File: config.mk
export PLATFORM = asap7
export DESIGN_NAME = program_feeder
export DESIGN_NICKNAME = d
export VERILOG_FILES = /design/src/rtl/program_feeder.sv
export SDC_FILE = /design/constraint.sdc
export NUM_CORES = 1
export LEC_CHECK = 0
export BUFFER_PORTS_ARGS = -buffer_cell BUFx2_ASAP7_75t_R
export CORE_ASPECT_RATIO = 1.25
export CORE_UTILIZATION = 60
export CORNER = WC
export CTS_CLUSTER_DIAMETER = 30
export DETAILED_ROUTE_END_ITERATION = 8
export PLACE_DENSITY = 0.8
export SETUP_SLACK_MARGIN = 10.0
export SKIP_LAST_GASP = 1
export SLEW_MARGIN = 20
export SYNTH_ARGS = -nofsm -noshare
export SYNTH_HDL_FRONTEND = slang
export SYNTH_SLANG_ARGS = --single-unit
File: constraint.sdc
# times in ps, capacitances in fF
create_clock -name clock -period 930 [get_ports clock]
set_input_delay 139.5 -clock clock [delete_from_list [all_inputs] [get_ports clock]]
set_output_delay 139.5 -clock clock [all_outputs]
set_load 1 [all_outputs]
File: src/rtl/program_feeder.sv
// program_feeder: loads a small program one word per cycle, then streams it to the
// processor in order. It honours the processor's stall, drains the pipeline with NOPs,
// and captures the write-back results.
//
// Ports:
//   clock, reset          single clock, synchronous active-high reset
//   load_valid/instr      append one instruction to the program buffer
//   start                 one-cycle pulse that begins execution of the loaded program
//   proc_reset            registered reset to the processor
//   instr_out/valid       instruction presented to the processor
//   proc_stalled          processor did not accept the word presented this cycle
//   proc_result[_valid]   processor write-back data
//   prog_len              number of loaded instructions
//   result_count          results captured since start (saturating)
//   last_result           most recent captured result
//   load_overflow         sticky flag: a load was attempted while the buffer was full
//   busy / done           status
module program_feeder #(
  parameter int unsigned        INSTR_W    = 16,
  parameter int unsigned        DATA_W     = 8,
  parameter int unsigned        DEPTH      = 16,
  parameter int unsigned        PIPE_DEPTH = 3,
  parameter logic [INSTR_W-1:0] NOP_WORD   = {INSTR_W{1'b0}}
) (
  input  logic                       clock,
  input  logic                       reset,
  input  logic                       load_valid,
  input  logic [INSTR_W-1:0]         load_instr,
  input  logic                       start,
  output logic                       proc_reset,
  output logic [INSTR_W-1:0]         instr_out,
  output logic                       instr_valid,
  input  logic                       proc_stalled,
  input  logic [DATA_W-1:0]          proc_result,
  input  logic                       proc_result_valid,
  output logic [$clog2(DEPTH):0]     prog_len,
  output logic [$clog2(DEPTH):0]     result_count,
  output logic [DATA_W-1:0]          last_result,
  output logic                       load_overflow,
  output logic                       busy,
  output logic                       done
);

  localparam int unsigned PtrW   = $clog2(DEPTH);
  localparam int unsigned CntW   = PtrW + 1;
  localparam int unsigned DrainW = (PIPE_DEPTH > 1) ? $clog2(PIPE_DEPTH) : 1;

  typedef enum logic [2:0] {StIdle, StStartRst, StRun, StDrain, StDone} state_e;

  state_e              state_q, state_d;
  logic [CntW-1:0]     prog_len_q, prog_len_d;
  logic [PtrW-1:0]     rd_ptr_q, rd_ptr_d;
  logic [DrainW-1:0]   drain_q, drain_d;
  logic                ovf_q, ovf_d;
  logic [CntW-1:0]     result_count_q;
  logic [DATA_W-1:0]   last_result_q;
  logic                first_done_q;
  logic                proc_reset_q;
  logic                mem_we;
  logic [PtrW-1:0]     mem_waddr;
  logic                capture_en;

  logic [INSTR_W-1:0]  prog_mem [DEPTH];

  always_comb begin
    state_d    = state_q;
    prog_len_d = prog_len_q;
    rd_ptr_d   = rd_ptr_q;
    drain_d    = drain_q;
    ovf_d      = ovf_q;
    mem_we     = 1'b0;
    mem_waddr  = '0;
    unique case (state_q)
      StIdle: begin
        if (load_valid) begin
          if (prog_len_q < CntW'(DEPTH)) begin
            mem_we     = 1'b1;
            mem_waddr  = prog_len_q[PtrW-1:0];
            prog_len_d = prog_len_q + CntW'(1);
          end else begin
            ovf_d = 1'b1;
          end
        end
        if (start) state_d = StStartRst;
      end
      StStartRst: begin
        rd_ptr_d = '0;
        drain_d  = '0;
        state_d  = (prog_len_q != '0) ? StRun : StDrain;
      end
      StRun: begin
        if (!proc_stalled) begin
          rd_ptr_d = rd_ptr_q + PtrW'(1);
          if ({1'b0, rd_ptr_q} == prog_len_q - CntW'(1)) state_d = StDrain;
        end
      end
      StDrain: begin
        // Only cycles the processor actually advances count towards the drain.
        if (!proc_stalled) begin
          if (drain_q == DrainW'(PIPE_DEPTH - 1)) state_d = StDone;
          else                                    drain_d = drain_q + DrainW'(1);
        end
      end
      StDone: begin
        // A new load takes precedence over a re-run: it begins a new program.
        if (load_valid) begin
          mem_we     = 1'b1;
          mem_waddr  = '0;
          prog_len_d = CntW'(1);
          ovf_d      = 1'b0;
          state_d    = StIdle;
        end else if (start) begin
          state_d = StStartRst;
        end
      end
      default: state_d = StIdle;
    endcase
  end

  // The final result may land on the DRAIN->DONE edge, so capture stays open one extra cycle.
  assign capture_en = (state_q == StRun) || (state_q == StDrain) ||
                      ((state_q == StDone) && first_done_q);

  always_ff @(posedge clock) begin
    if (reset) begin
      state_q        <= StIdle;
      prog_len_q     <= '0;
      rd_ptr_q       <= '0;
      drain_q        <= '0;
      ovf_q          <= 1'b0;
      result_count_q <= '0;
      last_result_q  <= '0;
      first_done_q   <= 1'b0;
      proc_reset_q   <= 1'b1;
    end else begin
      state_q      <= state_d;
      prog_len_q   <= prog_len_d;
      rd_ptr_q     <= rd_ptr_d;
      drain_q      <= drain_d;
      ovf_q        <= ovf_d;
      first_done_q <= (state_d == StDone) && (state_q != StDone);
      proc_reset_q <= (state_d == StStartRst);
      if (state_q == StStartRst) begin
        result_count_q <= '0;
        last_result_q  <= '0;
      end else if (capture_en && proc_result_valid) begin
        last_result_q <= proc_result;
        if (result_count_q != '1) result_count_q <= result_count_q + CntW'(1);
      end
    end
  end

  always_ff @(posedge clock) begin
    if (!reset && mem_we) prog_mem[mem_waddr] <= load_instr;
  end

  assign proc_reset    = proc_reset_q;
  assign instr_valid   = (state_q == StRun);
  assign instr_out     = (state_q == StRun) ? prog_mem[rd_ptr_q] : NOP_WORD;
  assign prog_len      = prog_len_q;
  assign result_count  = result_count_q;
  assign last_result   = last_result_q;
  assign load_overflow = ovf_q;
  assign busy          = (state_q == StStartRst) || (state_q == StRun) || (state_q == StDrain);
  assign done          = (state_q == StDone);

endmodule

File: asap7_excerpts/config.mk
# From asap7/config.mk (excerpt)
# A value set with ?= is a default, which the design's own settings replace.
export DONT_USE_CELLS          = *x1p*_ASAP7* *xp*_ASAP7*
export DONT_USE_CELLS          += SDF* ICG*
export PLACE_DENSITY ?= 0.60
export MIN_ROUTING_LAYER       ?= M2
export MIN_CLK_ROUTING_LAYER   ?= M4
export MAX_ROUTING_LAYER       ?= M7
File: asap7_excerpts/tech.lef
# From asap7/lef/asap7_tech_1x_201209.lef (excerpt)
LAYER M2
  TYPE ROUTING ;
  DIRECTION HORIZONTAL ;
  WIDTH 0.018 ;
  PITCH 0.045 0.036 ;
END M2
LAYER M3
  TYPE ROUTING ;
  DIRECTION VERTICAL ;
  PITCH 0.036 ;
  WIDTH 0.018 ;
END M3
LAYER M4
  TYPE ROUTING ;
  DIRECTION HORIZONTAL ;
  PITCH 0.048 ;
  WIDTH 0.024 ;
END M4
LAYER M5
  TYPE ROUTING ;
  DIRECTION VERTICAL ;
  PITCH 0.048 ;
  WIDTH 0.024 ;
END M5
LAYER M6
  TYPE ROUTING ;
  DIRECTION HORIZONTAL ;
  PITCH 0.064 ;
  WIDTH 0.032 ;
END M6
LAYER M7
  TYPE ROUTING ;
  DIRECTION VERTICAL ;
  PITCH 0.064 ;
  WIDTH 0.032 ;
  TYPE ROUTING ;
  DIRECTION VERTICAL ;
END M7
# From asap7/lef/asap7sc7p5t_28_R_1x_220121a.lef (excerpt)
SITE asap7sc7p5t
  CLASS CORE ;
  SIZE 0.054 BY 0.270 ;
END asap7sc7p5t
File: asap7_excerpts/setRC.tcl
# From asap7/setRC.tcl (excerpt)
# Resistance in kohm and capacitance in fF, per um of wire. Final timing uses extracted values instead.
set_layer_rc -layer M2 -resistance 4.62311E-02 -capacitance 1.84542E-01
set_layer_rc -layer M3 -resistance 3.63251E-02 -capacitance 1.53955E-01
set_layer_rc -layer M4 -resistance 2.03083E-02 -capacitance 1.89434E-01
set_layer_rc -layer M5 -resistance 1.93005E-02 -capacitance 1.71593E-01
set_layer_rc -layer M6 -resistance 1.18619E-02 -capacitance 1.76146E-01
set_layer_rc -layer M7 -resistance 1.25311E-02 -capacitance 1.47030E-01
set_wire_rc -signal -resistance 3.23151E-02 -capacitance 1.73323E-01
set_wire_rc -clock -resistance 5.13971E-02 -capacitance 1.44549E-01
File: asap7_excerpts/cells.lib
/* Excerpt of the cell library that the flow read, with its values unchanged. Cells: for some kinds
   of gate, the type with the most total area after synthesis of the first run. It also covers part
   of the worst setup path after synthesis of the first run. Delay tables are given for some arcs of
   that path, cut to the rows and columns near its slews and loads. Of an arc's conditions, only
   those that set its delay on the path are kept. Further tables are examples, with their first few
   index points only. All files have the units and conditions of the first. Other cells, attributes
   and tables are omitted. */
/* asap7/lib/NLDM/asap7sc7p5t_AO_RVT_SS_nldm_211120.lib.gz */
library (asap7sc7p5t_AO_RVT_SS_nldm_211120) {
  delay_model : table_lookup;
  capacitive_load_unit (1,ff);
  leakage_power_unit : "1pW";
  time_unit : "1ps";
  voltage_unit : "1V";
  nom_temperature : 100;
  nom_voltage : 0.63;
  operating_conditions (PVT_0P63V_100C) {
    process : 1;
    temperature : 100;
    voltage : 0.63;
  }
  lu_table_template (delay_template_7x7_x1) {
    variable_1 : input_net_transition;
    variable_2 : total_output_net_capacitance;
  }
  cell (AO21x1_ASAP7_75t_R) {
    area : 0.08748;
    leakage_power () {
      value : 1595.57;
    }
    pin (Y) {
      direction : output;
      function : "(A1 * A2) + (B)";
      max_capacitance : 46.08;
    }
    pin (A1) {
      direction : input;
      capacitance : 0.514506;
    }
    pin (A2) {
      direction : input;
      capacitance : 0.528252;
    }
    pin (B) {
      direction : input;
      capacitance : 0.529141;
    }
  }
  cell (AO32x1_ASAP7_75t_R) {
    area : 0.11664;
    pin (Y) {
      direction : output;
      function : "(A1 * A2 * A3) + (B1 * B2)";
      max_capacitance : 46.08;
      timing () {
        related_pin : "B2";
        timing_sense : positive_unate;
        timing_type : combinational;
        when : "(A1 * A2 * !A3 * B1)";
        cell_fall (delay_template_7x7_x1) {
          index_1 ("5, 10, 20, 40");
          index_2 ("0.72, 1.44");
          values ( \
            "42.9323, 48.2336", \
            "44.4481, 49.647", \
            "47.0937, 52.4011", \
            "53.621, 58.9036" \
          );
        }
      }
    }
    pin (A1) {
      direction : input;
      capacitance : 0.466978;
    }
    pin (A2) {
      direction : input;
      capacitance : 0.382854;
    }
    pin (A3) {
      direction : input;
      capacitance : 0.431154;
    }
    pin (B1) {
      direction : input;
      capacitance : 0.415392;
    }
    pin (B2) {
      direction : input;
      capacitance : 0.373094;
    }
  }
}
/* asap7/lib/NLDM/asap7sc7p5t_INVBUF_RVT_SS_nldm_220122.lib.gz */
library (asap7sc7p5t_INVBUF_RVT_SS_nldm_211120) {
  lu_table_template (delay_template_7x7_x1) {
    variable_1 : input_net_transition;
    variable_2 : total_output_net_capacitance;
  }
  cell (BUFx3_ASAP7_75t_R) {
    area : 0.08748;
    pin (Y) {
      direction : output;
      function : "A";
      max_capacitance : 92.16;
      timing () {
        related_pin : "A";
        timing_sense : positive_unate;
        timing_type : combinational;
        cell_rise (delay_template_7x7_x1) {
          index_1 ("40, 80");
          index_2 ("5.76, 11.52");
          values ( \
            "44.2903, 56.9299", \
            "54.324, 67.0602" \
          );
        }
      }
    }
    pin (A) {
      direction : input;
      capacitance : 0.587707;
    }
  }
}
/* asap7/lib/NLDM/asap7sc7p5t_OA_RVT_SS_nldm_211120.lib.gz */
library (asap7sc7p5t_OA_RVT_SS_nldm_211120) {
  lu_table_template (delay_template_7x7_x1) {
    variable_1 : input_net_transition;
    variable_2 : total_output_net_capacitance;
  }
  power_lut_template (power_template_7x7_x1) {
    variable_1 : input_transition_time;
    variable_2 : total_output_net_capacitance;
  }
  cell (OA211x2_ASAP7_75t_R) {
    area : 0.11664;
    pin (Y) {
      direction : output;
      function : "(A1 * B * C) + (A2 * B * C)";
      max_capacitance : 92.16;
      timing () {
        related_pin : "C";
        timing_sense : positive_unate;
        timing_type : combinational;
        when : "(A1 * A2 * B)";
        cell_fall (delay_template_7x7_x1) {
          index_1 ("10, 20, 40");
          index_2 ("1.44, 2.88, 5.76");
          values ( \
            "56.8892, 63.1709, 73.0247", \
            "60.2558, 66.5479, 76.3532", \
            "67.6786, 73.9354, 83.786" \
          );
        }
      }
    }
    pin (A1) {
      direction : input;
      capacitance : 0.452518;
    }
    pin (A2) {
      direction : input;
      capacitance : 0.481403;
    }
    pin (B) {
      direction : input;
      capacitance : 0.364942;
    }
    pin (C) {
      direction : input;
      capacitance : 0.375156;
    }
  }
  cell (OA21x2_ASAP7_75t_R) {
    area : 0.10206;
    leakage_power () {
      value : 2495.68;
    }
    pin (Y) {
      direction : output;
      function : "(A1 * B) + (A2 * B)";
      max_capacitance : 92.16;
      timing () {
        related_pin : "A1";
        timing_sense : positive_unate;
        timing_type : combinational;
        cell_fall (delay_template_7x7_x1) {
          index_1 ("10, 20");
          index_2 ("1.44, 2.88");
          values ( \
            "37.5927, 42.8843", \
            "39.8877, 45.1951" \
          );
        }
      }
      internal_power () {
        related_pin : "B";
        when : "(!A1 * A2)";
        rise_power (power_template_7x7_x1) {
          index_1 ("5, 10, 20");
          index_2 ("1.44, 2.88");
          values ( \
            "0.137654, 0.143701", \
            "0.135728, 0.141562", \
            "0.132475, 0.137758" \
          );
        }
      }
    }
    pin (A1) {
      direction : input;
      capacitance : 0.513005;
    }
    pin (A2) {
      direction : input;
      capacitance : 0.542924;
    }
    pin (B) {
      direction : input;
      capacitance : 0.531608;
    }
  }
}
/* asap7/lib/NLDM/asap7sc7p5t_SEQ_RVT_SS_nldm_220123.lib */
library (asap7sc7p5t_SEQ_RVT_SS_nldm_220123) {
  lu_table_template (delay_template_7x7) {
    variable_1 : input_net_transition;
    variable_2 : total_output_net_capacitance;
  }
  power_lut_template (passive_power_template_7x1) {
    variable_1 : input_transition_time;
  }
  cell (DFFHQNx1_ASAP7_75t_R) {
    area : 0.2916;
    leakage_power () {
      value : 3148.24;
    }
    pin (QN) {
      direction : output;
      function : "IQN";
      max_capacitance : 46.08;
      timing () {
        related_pin : "CLK";
        timing_sense : non_unate;
        timing_type : rising_edge;
        cell_rise (delay_template_7x7) {
          index_1 ("5, 10, 20");
          index_2 ("0.72, 1.44, 2.88");
          values ( \
            "68.8935, 76.5347, 89.0468", \
            "70.7005, 78.3365, 90.8545", \
            "74.3807, 82.0118, 94.5251" \
          );
        }
      }
    }
    pin (CLK) {
      direction : input;
      capacitance : 0.446638;
      internal_power () {
        when : "(!D * !QN)";
        fall_power (passive_power_template_7x1) {
          index_1 ("5, 10, 20");
          values ( \
            "0.451302, 0.449199, 0.445102" \
          );
        }
      }
    }
    pin (D) {
      direction : input;
      capacitance : 0.524726;
    }
    ff (IQN,IQNN) {
      clocked_on : "CLK";
      next_state : "!D";
    }
  }
}
/* asap7/lib/NLDM/asap7sc7p5t_SIMPLE_RVT_SS_nldm_211120.lib.gz */
library (asap7sc7p5t_SIMPLE_RVT_SS_nldm_211120) {
  lu_table_template (delay_template_7x7_x1) {
    variable_1 : input_net_transition;
    variable_2 : total_output_net_capacitance;
  }
  cell (NAND2x1_ASAP7_75t_R) {
    area : 0.08748;
    leakage_power () {
      value : 1019.9;
    }
    pin (Y) {
      direction : output;
      function : "(!A) + (!B)";
      max_capacitance : 46.08;
      timing () {
        related_pin : "B";
        timing_sense : negative_unate;
        timing_type : combinational;
        cell_fall (delay_template_7x7_x1) {
          index_1 ("40, 80");
          index_2 ("0.72, 1.44");
          values ( \
            "17.6222, 22.6604", \
            "22.5577, 29.4689" \
          );
        }
      }
    }
    pin (A) {
      direction : input;
      capacitance : 0.924899;
    }
    pin (B) {
      direction : input;
      capacitance : 0.924444;
    }
  }
}
# ---- Word-level counts from Yosys, hierarchy flattened
# Memory sizes are Yosys's and may differ from the RTL's. A register that Yosys moved wholly into a read port is not among the register bits.
# Cells that the tools add are included.
dict set report totals {
  regBits 30
  latch_bits 0
  ram_bits 256
  rom_bits 0
  inputBits 30
  wordCells 86
  n_memories 1
}
# name words word_bits rd rd_ports_with_merged_regs write_ports line_no
set memory_table {}
lappend memory_table {prog_mem 16 16 1 1 1 63} ;# logic [INSTR_W-1:0] prog_mem [DEPTH];
dict set report classes {
  n_addsub 5
  mul 0
  n_div 0
  order_cmp 1
  n_eq_ne 17
  shift 0
  muxes 33
  bitwise 0
  n_reduce_logical 20
}
# op count
set ops {}
lappend ops {{two-way mux 4 bit} 6}
lappend ops {{two-way mux 3 bit} 6}
lappend ops {{two-way mux 16 bit} 1}
lappend ops {{two-way mux 5 bit} 3}
lappend ops {{case mux 3 bit (5 select lines)} 1}
lappend ops {{inequality test 2 bit, second input constant} 7}
lappend ops {{adder 5 x 1 -> 5 bit, second input constant} 2}
lappend ops {{case mux 5 bit (2 select lines)} 1}
lappend ops {{two-way mux 1 bit} 9}
lappend ops {{case mux 4 bit (2 select lines)} 1}
lappend ops {{AND reduction 4 bit} 2}
lappend ops {{equality test 3 x 1 -> 1 bit, second input constant} 2}
lappend ops {{equality test 3 x 2 -> 1 bit, second input constant} 2}
lappend ops {{equality test 3 bit, second input constant} 2}
lappend ops {{nonzero test 2 bit} 3}
lappend ops {{equality test 4 x 5 -> 1 bit} 1}
lappend ops {{< comparator 5 bit, second input constant} 1}
lappend ops {{inequality test 5 bit, second input constant} 1}
lappend ops {{nonzero test 5 bit} 1}
lappend ops {{subtractor 5 x 1 -> 5 bit, second input constant} 1}
lappend ops {{adder 4 x 1 -> 4 bit, second input constant} 1}
lappend ops {{logical AND 1 bit} 4}
lappend ops {{logical OR 1 bit} 4}
lappend ops {{two-way mux 2 bit} 2}
lappend ops {{other kinds (10)} 12}

# ---- Depth between registers and ports, before layout
# Gate-level depths: netlist of the first run.
dict set report depth {
  word_depth 7
  ltp_mapped 9
  depth_no_buf 5
}

# ---- Worst setup path after synthesis of the first run
# No wires, ideal clock.
dict set report synth_timing {
  path_type {reg2out}
  from {register (tool-made name)}
  to {output instr_out[11]}
  arrival_ps 395.1
  slack_ps 395.4
  stages_incl_launch_ff 9
  path_buffers 4
  path_cell_list {DFFHQNx1 BUFx2 BUFx3 BUFx3 NAND2x1 OA211x2 OA21x2 AO32x1 BUFx2}
}
# element line_no
set synth_rtl {}
lappend synth_rtl {{end: declaration} 31} ;# output logic [INSTR_W-1:0] instr_out,

# ---- Use of the excerpt's cells after synthesis of the first run
# cell count area_um2
set synth_cells_by_type {}
lappend synth_cells_by_type {DFFHQNx1 290 84.564}
lappend synth_cells_by_type {OA21x2 221 22.555}
lappend synth_cells_by_type {NAND2x1 234 20.470}
lappend synth_cells_by_type {AO21x1 180 15.746}
lappend synth_cells_by_type {OA211x2 64 7.465}
lappend synth_cells_by_type {BUFx3 25 2.187}
lappend synth_cells_by_type {AO32x1 8 0.933}
lappend synth_cells_by_type {{other types (26)} 540 45.213}
lappend synth_cells_by_type {{all cells} 1562 199.134}

# ---- Slew, load and delay along the worst setup path after synthesis of the first run
# No wires, ideal clock.
dict set report synth_path_start {
  path_type {reg2out}
  launch_clk_at_ps 0.0
}
# cell pins edges in_slew_ps output_load_fF cell_delay_ps
set synth_path_arcs {}
lappend synth_path_arcs {DFFHQNx1 CLK->QN rise->rise 0.0 0.51 64.8}
lappend synth_path_arcs {BUFx2 A->Y rise->rise 24.8 5.38 45.2}
lappend synth_path_arcs {BUFx3 A->Y rise->rise 43.7 8.91 52.1}
lappend synth_path_arcs {BUFx3 A->Y rise->rise 48.4 8.37 52.1}
lappend synth_path_arcs {NAND2x1 B->Y rise->fall 46.1 0.37 15.8}
lappend synth_path_arcs {OA211x2 C->Y fall->fall 17.2 0.51 55.3}
lappend synth_path_arcs {OA21x2 A1->Y fall->fall 19.8 0.37 35.9}
lappend synth_path_arcs {AO32x1 B2->Y fall->fall 12.6 0.51 43.6}
lappend synth_path_arcs {BUFx2 A->Y fall->fall 16.6 1.00 30.3}
dict set report synth_path_end {
  arrival_ps 395.1
  t_required_ps 790.5
  slack_ps 395.4
}

==> impl_metrics.env, run 1 <==
export IMPL_fmax_mhz=1170
export IMPL_grt_pass1_wl_mm=6.26
export IMPL_critPathSlowestCell="DFFHQNx3"
export IMPL_final_common_cell="DFFHQNx1"
export IMPL_dp_hpwl_mm=2.49
export IMPL_multiInputGateArea_um2=99.1
export IMPL_cts_tree="done"
export IMPL_die_w_um=18.3
export IMPL_clockRootBuffer="BUFx4"
export IMPL_globalRouteTotalUtil_pct=11.7
export IMPL_final_cell_mix="DFFHQNx1 (287), NAND2x1 (234), OA21x2 (221)"
export IMPL_antenna_cells=0
export IMPL_ir_worst_vdd_mv=1.88
export IMPL_worstSetupEndpointType="primary output"
export IMPL_grt_pass1_vias=12159
export IMPL_avgSynthCellArea_um2=0.127
export IMPL_path_cells="BUFx5, AND2x2, AO21x1, OA21x2, OAI21x1, AO33x2, BUFx2"
export IMPL_post_route_drc_count=0
export IMPL_grt_ovfl_total=0
export IMPL_drive_gt1_share_pct=35.7
export IMPL_cp_max_fo=79
export IMPL_ctsResizeCount=0
export IMPL_nFillCells=1702
export IMPL_finalHoldViolCount=0
export IMPL_tns_ps=0
export IMPL_register_area_um2=84.6
export IMPL_clkTransAtPathRegs_ps=24
export IMPL_tightest_slew_ps=246
export IMPL_drv_cap=0
export IMPL_clock_path_buffers=3
export IMPL_routed_wl_mm=4.05
export IMPL_area_growth_pct=5.56
export IMPL_slowest_delay_ps=163
export IMPL_setup_violations=0
export IMPL_wl_per_cell_um=2.34
export IMPL_place_ws_ps=242
export IMPL_vias=13318
export IMPL_hold_buffers=0
export IMPL_required_ps=791
export IMPL_fin_worst_skew_ps=10.9
export IMPL_rsz0062_at_grt="false"
export IMPL_rows=75
export IMPL_p_per_area_nw_per_um2=3580
export IMPL_ys_seq_area_share_pct=42.5
export IMPL_leakagePower_nw=2850
export IMPL_syn_area_um2=199
export IMPL_rr_worst_depth=6
export IMPL_post_cts_setup_buffers=0
export IMPL_firstDrtPassIters=4
export IMPL_worstSkewPairLatency_ps=138
export IMPL_antenna_left=0
export IMPL_cts_sinks=290
export IMPL_die_area_um2=409
export IMPL_ys_types=33
export IMPL_cts_max_level=2
export IMPL_netlist_instances=1562
export IMPL_final_min_clock_period_ps=857
export IMPL_path_class="register to primary output"
export IMPL_crit_buf_inv=2
export IMPL_crit_cells=7
export IMPL_place_gp_congestion=0.562
export IMPL_die_y_um=22.4
export IMPL_ys_ff_latch=290
export IMPL_critPathTopFamily="flip-flops"
export IMPL_hold_ws_ps=35.6
export IMPL_num_nets_final=1587
export IMPL_drt_iter0_drc=364
export IMPL_cp_data_arrival_time_ps=717
export IMPL_endpoint="instr_out[10]"
export IMPL_grt_max_degree=80
export IMPL_ff2ff_setup_slack_ps=282
export IMPL_maxSlewViolCount=0
export IMPL_post_route_period_util_pct=92.1
export IMPL_setup_slack_ps=73.1
export IMPL_slew_headroom_pct=23.2
export IMPL_synth_nets=1592
export IMPL_rr_startpoint="state_q[2]"
export IMPL_yosys_warnings=1
export IMPL_vias_per_cell=7.69
export IMPL_cp_start_kind="register"
export IMPL_hold_class="primary input to register"
export IMPL_power_uw=753
export IMPL_cts_buffers=36
export IMPL_io_pins=69
export IMPL_core_area_um2=329
export IMPL_status="finished clean"
export IMPL_initial_core_util_pct=60.5
export IMPL_portBuffers=68
export IMPL_worstReg2RegEnd="prog_mem[14][14]"
==> per-stage QoR <==
stage / utilization (%) / area (µm²) / instances
after floorplan: - / 199 / 1562
after global placement: 60.5 / 199 / 1656
after detailed placement: 60.9 / 200 / 1667
after CTS: 63.7 / 210 / 1730
after global routing: 63.9 / 210 / 1732
final: 63.9 / 210 / 1732
==> cells in the mapped netlist (all sizes together) <==
cell type  instances  area share [%]
AND2              83             3.6
AND3              12            0.53
AND4               7            0.37
AND5               2            0.21
AO21             180             7.9
AO22               2            0.13
AO32               8            0.47
AO33               8            0.59
AOI21              5            0.29
AOI211             1           0.088
BUF              146             5.8
DFFHQN           290              42
INV               92             2.0
NAND2            234              10
NAND3              1           0.081
NOR2              89             3.9
NOR3               1           0.081
OA21             221              11
OA211             64             3.7
OAI21             47             2.8
OAI22              2            0.15
OR2                9            0.40
OR3               43             1.9
OR4                7            0.36
OR5                4            0.23
XNOR2              2            0.16
XOR2               2            0.16
==> kinds of logic after synthesis <==
| logic type | after synthesis | synth area share, % |
|---|---|---|
| flops | 290 | 42.5 |
| compound gates | 538 | 27.4 |
| xor+xnor | 4 | 0.322 |
| simple gates | 492 | 22.0 |
| buf+inv | 238 | 7.79 |
==> routing by layer <==
metal  up-vias  GRT usage, %  routed length, µm
M7           -             0                  0
M3         742          24.3               2040
M5           0          2.08                 76
M4          65          2.69                430
M1        5211             -                  -
M6           0             0                  0
M2        7300          27.7               1500
==> tightest hold or removal path, stage by stage <==
cell     delay [ps]
BUFx2            21
OR4x1            23
NAND2x1          11
==> layout make-up <==
type	instances	area share (%)
Timing Repair Buffer	103	4.14
Inverter	92	1.96
Multi-Input combinational cell	1034	47.1
Sequential cell	290	40.3
Clock buffer	62	4.40
Clock inverter	1	0.0347
Tap cell	150	2.08
==> registers in the layout, indices dropped and copies added, names as in the netlist, named ones only <==
| signal | flops |
|---|---|
| rd_ptr_q | 4 |
| load_overflow | 1 |
| proc_reset | 1 |
| state_q | 3 |
| last_result | 8 |
| first_done_q | 1 |
| prog_mem | 256 |
| prog_len | 5 |
| drain_q | 2 |
| result_count | 5 |
==> worst min path at each step <==
stage | start | to | cells after the start
after floorplan | result_count[2] | result_count[2] | 1
after global placement | result_count[2] | result_count[2] | 1
after detailed placement | result_count[2] | result_count[2] | 1
after CTS | start | state_q[2] | 3
after global routing | start | state_q[2] | 3
final | start | state_q[2] | 3
==> power by group <==
part / total, mW / switching [mW] / internal (mW)
Combinational: 0.136 / 0.0545 / 0.0799
Sequential: 0.371 / 0.0222 / 0.348
Clock: 0.246 / 0.102 / 0.144
No activity file was read; power rests on OpenSTA's default activity.
==> inputs of run 2 (changes only) <==
- CELL_PAD_IN_SITES_DETAIL_PLACEMENT: default -> 2
- CELL_PAD_IN_SITES_GLOBAL_PLACEMENT: default -> 2
- CORE_UTILIZATION: 60 -> 44
- PLACE_DENSITY: 0.8 -> default
- PLACE_DENSITY_LB_ADDON: default -> 0.1
- RECOVER_POWER: default -> 25
==> run 2 against run 1 <==
Clock power decreased by 8.1%. Utilization decreased by 17 points. Die area increased by 32%. Non-clock buffer count increased by 6. Sequential share of layout area about the same. Final area about the same. Total power decreased by 2.2%. Cell count about the same. Setup slack improved by 31 ps. Count of clock-buffer cells in the layout decreased by 33.
==> impl_metrics.env, run 2 (synthesis gave the netlist of run 1 again) <==
export IMPL_status="finished clean"
export IMPL_ctsResizeCount=0
export IMPL_wl_m4_um=252
export IMPL_maxSlewViolCount=0
export IMPL_globalRouteTotalUtil_pct=10.5
export IMPL_finalHoldViolCount=0
export IMPL_wl_per_cell_um=2.75
export IMPL_vias_per_cell=7.73
export IMPL_slew_headroom_pct=24.2
export IMPL_cts_max_level=1
export IMPL_clockRootBuffer="BUFx8"
export IMPL_clkTransAtPathRegs_ps=24
export IMPL_slowest_delay_ps=138
export IMPL_worstSkewPairLatency_ps=125
export IMPL_cts_buffers=18
export IMPL_core_area_um2=445
export IMPL_nFillCells=2847
export IMPL_p_per_area_nw_per_um2=3500
export IMPL_portBuffers=68
export IMPL_cp_data_arrival_time_ps=687
export IMPL_setup_violations=0
export IMPL_grt_pass1_vias=13056
export IMPL_tns_ps=0
export IMPL_dp_hpwl_mm=3.02
export IMPL_final_min_clock_period_ps=826
export IMPL_die_w_um=21.0
export IMPL_rows=87
export IMPL_place_gp_congestion=0.544
export IMPL_tightest_slew_ps=243
export IMPL_hold_ws_ps=50.5
export IMPL_area_growth_pct=5.54
export IMPL_cts_sinks=290
export IMPL_fmax_mhz=1210
export IMPL_cp_max_fo=52
export IMPL_placed_cells=1687
export IMPL_drv_cap=0
export IMPL_worstSetupEndpointType="primary output"
export IMPL_io_pins=69
export IMPL_antenna_left=0
export IMPL_wl_m2_mm=1.98
export IMPL_firstDrtPassIters=4
export IMPL_cp_start_kind="register"
export IMPL_drt_iter0_drc=214
export IMPL_grt_max_degree=101
export IMPL_leakagePower_nw=2880
export IMPL_routed_wl_mm=4.76
export IMPL_initial_core_util_pct=44.7
export IMPL_top_layer="M5"
export IMPL_wl_m3_mm=2.47
export IMPL_hold_class="primary input to register"
export IMPL_path_class="register to primary output"
export IMPL_num_nets_final=1575
export IMPL_register_area_um2=84.6
export IMPL_required_ps=791
export IMPL_grt_ovfl_total=0
export IMPL_die_y_um=25.8
export IMPL_largest_register_ff_count=256
export IMPL_final_cell_mix="DFFHQNx1 (287), NAND2x1 (234), OA21x2 (221)"
export IMPL_clock_path_buffers=3
export IMPL_antenna_cells=0
export IMPL_stdcell_count=1731
export IMPL_top_register="prog_mem"
export IMPL_hold_buffers=0
export IMPL_die_area_um2=542
export IMPL_grt_pass1_wl_mm=7.22
export IMPL_finish_instance_area_um2=210
export IMPL_post_route_period_util_pct=88.8
export IMPL_fin_worst_skew_ps=10.9
export IMPL_final_common_cell="DFFHQNx1"
export IMPL_ir_worst_vdd_mv=1.56
export IMPL_cts_tree="done"
export IMPL_post_route_drc_count=0
export IMPL_critPathSlowestCell="DFFHQNx3"
export IMPL_path_cells="INVx3, BUFx5, AO21x1, OAI21x1, OA21x2, AO32x1, BUFx2"
export IMPL_vias=13382
export IMPL_dpl_instance_area_um2=201
export IMPL_drive_gt1_share_pct=34.6
export IMPL_post_cts_setup_buffers=0
export IMPL_multiInputGateArea_um2=99.1
export IMPL_rsz0062_at_grt="false"
==> run 2: cell types whose count changed in the layout (fill, tap and decap cells not counted), sizes merged <==
| cell | change |
|---|---|
| BUF | -27 |
| CKINVDC | +1 |
| INV | +1 |
==> run 2: area by class of cell <==
class	instances	share of cell area (%)
inverters	92	1.96
clock inverters	3	0.264
flip-flops and latches	290	40.3
well taps	174	2.41
repair buffers	109	4.68
multi-input cells	1034	47.1
clock buffers	29	3.29
==> run 2: worst paths after layout <==
kind | from | endpoint | slack (ps) | cells past startpoint
worst max-delay path | register | instr_out[2] | 104 | 7
worst min-delay path | start | state_q[2] | 51 | 3
worst max register to register | state_q[2] | prog_mem[14][5] | 278 | 6
worst min register to register | result_count[2] | result_count[2] | 87 | 1
==> run 2: metrics by stage <==
step                setup WS [ps]  utilization [%]  total power, mW
finish                        104             47.2            0.736
global route                 73.4             47.2            0.756
CTS                           103             46.8            0.738
detailed placement            240             45.1            0.518
global placement              242             44.9            0.516
floorplan                     395                -            0.501
==> run 2: power breakdown <==
group	total, mW	switching, mW	internal (mW)
sequential	0.371	0.0222	0.348
combinational	0.140	0.0570	0.0811
clock	0.226	0.105	0.121
==> run 2: critical path, delay by kind of cell, from the launching register on <==
family	cells	cell delay (ps)
AOI/OAI and AO/OA	4	152
buffers and inverters	3	250
DFF	1	138
==> run 2: per-layer routing <==
metal | GRT usage, % | up-vias
M6 | 0 | 0
M7 | 0 | -
M5 | 1.31 | 0
M2 | 24.6 | 7774
M3 | 23.0 | 384
M1 | - | 5174
M4 | 1.48 | 50
==> inputs of run 3 (changes only) <==
- CORE_UTILIZATION: 44 -> 40
- MAX_ROUTING_LAYER: default -> M5
- clock period: 930 -> 920 ps (I/O delays scaled with it)
==> run 3 against run 2 <==
First-iteration DRC count is 12% higher. Global-route usage is 2.2 points higher. Count of clock-buffer cells in the layout is 1 higher. Sequential power is 1% higher. Clock power is 4% higher. Combinational power hardly changed. Final area is 0.16% higher. Register-to-register slack worse by 11 ps. Flip-flop and latch count stayed put. Die area is 9.1% higher. Setup slack better by 12 ps. Critical path depth is 1 lower.
==> impl_metrics.env, run 3 (synthesis gave the netlist of run 1 again) <==
export IMPL_wl_m3_mm=2.50
export IMPL_core_area_um2=495
export IMPL_rsz0062_at_grt="false"
export IMPL_path_class="register to primary output"
export IMPL_slew_headroom_pct=13.9
export IMPL_setup_violations=0
export IMPL_ff2ff_setup_slack_ps=267
export IMPL_final_min_clock_period_ps=805
export IMPL_grt_ovfl_total=0
export IMPL_ctsResizeCount=0
export IMPL_slowest_delay_ps=171
export IMPL_cts_sinks=290
export IMPL_worstSetupEndpointType="primary output"
export IMPL_io_pins=69
export IMPL_largest_register_ff_count=256
export IMPL_dp_hpwl_mm=3.08
export IMPL_grt_use_m2_pct=23.0
export IMPL_grt_pass1_vias=12834
export IMPL_busiest_layer="M2"
export IMPL_grt_pass1_wl_mm=7.31
export IMPL_routed_wl_mm=4.88
export IMPL_drive_gt1_share_pct=34.6
export IMPL_place_gp_congestion=0.572
export IMPL_cp_data_arrival_time_ps=667
export IMPL_tns_ps=0
export IMPL_grt_max_degree=79
export IMPL_final_common_cell="DFFHQNx1"
export IMPL_drt_iter0_drc=240
export IMPL_critPathTopFamily="flip-flops"
export IMPL_wl_m4_um=205
export IMPL_antenna_cells=0
export IMPL_post_route_period_util_pct=87.5
export IMPL_hold_class="primary input to register"
export IMPL_post_cts_setup_buffers=0
export IMPL_top_register="prog_mem"
export IMPL_worstSkewPairLatency_ps=125
export IMPL_ir_worst_vdd_mv=1.37
export IMPL_clock_path_buffers=3
export IMPL_antenna_left=0
export IMPL_wl_per_cell_um=2.80
export IMPL_path_cells="BUFx5, OA211x2, OR3x1, OA21x2, AO32x1, BUFx2"
export IMPL_pwr_share_comb_pct=18.8
export IMPL_use_m4_pct=1.34
export IMPL_initial_core_util_pct=40.2
export IMPL_final_cell_mix="DFFHQNx1 (287), NAND2x1 (234), OA21x2 (221)"
export IMPL_p_switching_uw=184
export IMPL_cp_max_fo=44
export IMPL_wl_m2_mm=2.11
export IMPL_fin_worst_skew_ps=11.7
export IMPL_cts_tree="done"
export IMPL_globalRouteTotalUtil_pct=12.7
export IMPL_vias_per_cell=7.63
export IMPL_num_nets_final=1577
export IMPL_cts_buffers=18
export IMPL_hp_start="start"
export IMPL_drv_cap=0
export IMPL_use_m3_pct=21.4
export IMPL_p_int_uw=562
export IMPL_status="finished clean"
export IMPL_rows=92
export IMPL_crit_buf_inv=2
export IMPL_maxSlewViolCount=0
export IMPL_critPathSlowestCell="DFFHQNx3"
export IMPL_fmax_mhz=1240
export IMPL_leakagePower_nw=2880
export IMPL_vias=13301
export IMPL_die_area_um2=592
export IMPL_worstReg2RegEnd="prog_mem[7][12]"
export IMPL_hold_depth=3
export IMPL_cts_max_level=1
export IMPL_post_route_drc_count=0
export IMPL_p_per_area_nw_per_um2=3560
export IMPL_tightest_slew_ps=275
export IMPL_rr_startpoint="state_q[2]"
export IMPL_area_growth_pct=5.71
export IMPL_switching_share_pct=24.5
export IMPL_hold_buffers=0
export IMPL_clockPowerShare_pct=31.2
export IMPL_min_to="state_q[2]"
export IMPL_cp_start_kind="register"
export IMPL_pwr_share_seq_pct=50.0
export IMPL_clkTransAtPathRegs_ps=23
export IMPL_clockRootBuffer="BUFx8"
export IMPL_final_util_pct=42.5
export IMPL_rr_worst_depth=6
export IMPL_die_y_um=26.9
export IMPL_firstDrtPassIters=4
export IMPL_required_ps=782
export IMPL_die_w_um=22.0
export IMPL_portBuffers=68
export IMPL_finalHoldViolCount=0
-- run 3: per-stage QoR --
stage               setup WS (ps)  total power, mW  cells  instance area, µm²  hold WS (ps)
global placement              228            0.522   1693                 200          84.6
finish                        115            0.749   1743                 211          45.4
CTS                          84.1            0.753   1727                 208          39.2
detailed placement            222            0.524   1695                 201          86.4
floorplan                     387            0.506   1562                 199          80.6
global route                 88.9            0.771   1743                 211          44.6
-- run 3: cell type report --
type | instances | area [µm²]
Fill cell | 2994 | 284
Timing Repair Buffer | 111 | 10.0
Clock buffer | 30 | 7.30
Tap cell | 184 | 5.37
Inverter | 92 | 4.11
Clock inverter | 2 | 0.175
Sequential cell | 290 | 84.6
Multi-Input combinational cell | 1034 | 98.9
-- run 3: worst max-delay path by stage --
stage                     startpoint       endpoint  slack (ps)  cells past startpoint
after floorplan             register  instr_out[11]         387                      8
after global placement      register   instr_out[7]         228                      6
after detailed placement    register   instr_out[4]         222                      6
after CTS                   register   instr_out[4]          84                      6
after global routing        register   instr_out[0]          89                      6
final                       register   instr_out[2]         115                      6
-- run 3: worst min-delay path: stages --
cell and delay, ps:
BUFx2 21, OR4x1 22, NAND2x1 11
-- run 3: power groups by stage --
stage	clock network, mW	registers [mW]	logic (mW)
6_report	0.234	0.375	0.141
5_1_grt	0.246	0.377	0.149
4_1_cts	0.237	0.375	0.140
3_5_place_dp	0	0.384	0.139
3_3_place_gp	0	0.384	0.138
2_1_floorplan	0	0.381	0.126
-- run 3: layer usage --
metal | vias up | part of all wire, %
M7 | - | 0
M6 | 0 | 0
M5 | 0 | 1.4
M4 | 49 | 4.2
M3 | 368 | 51
M2 | 7706 | 43
M1 | 5178 | -
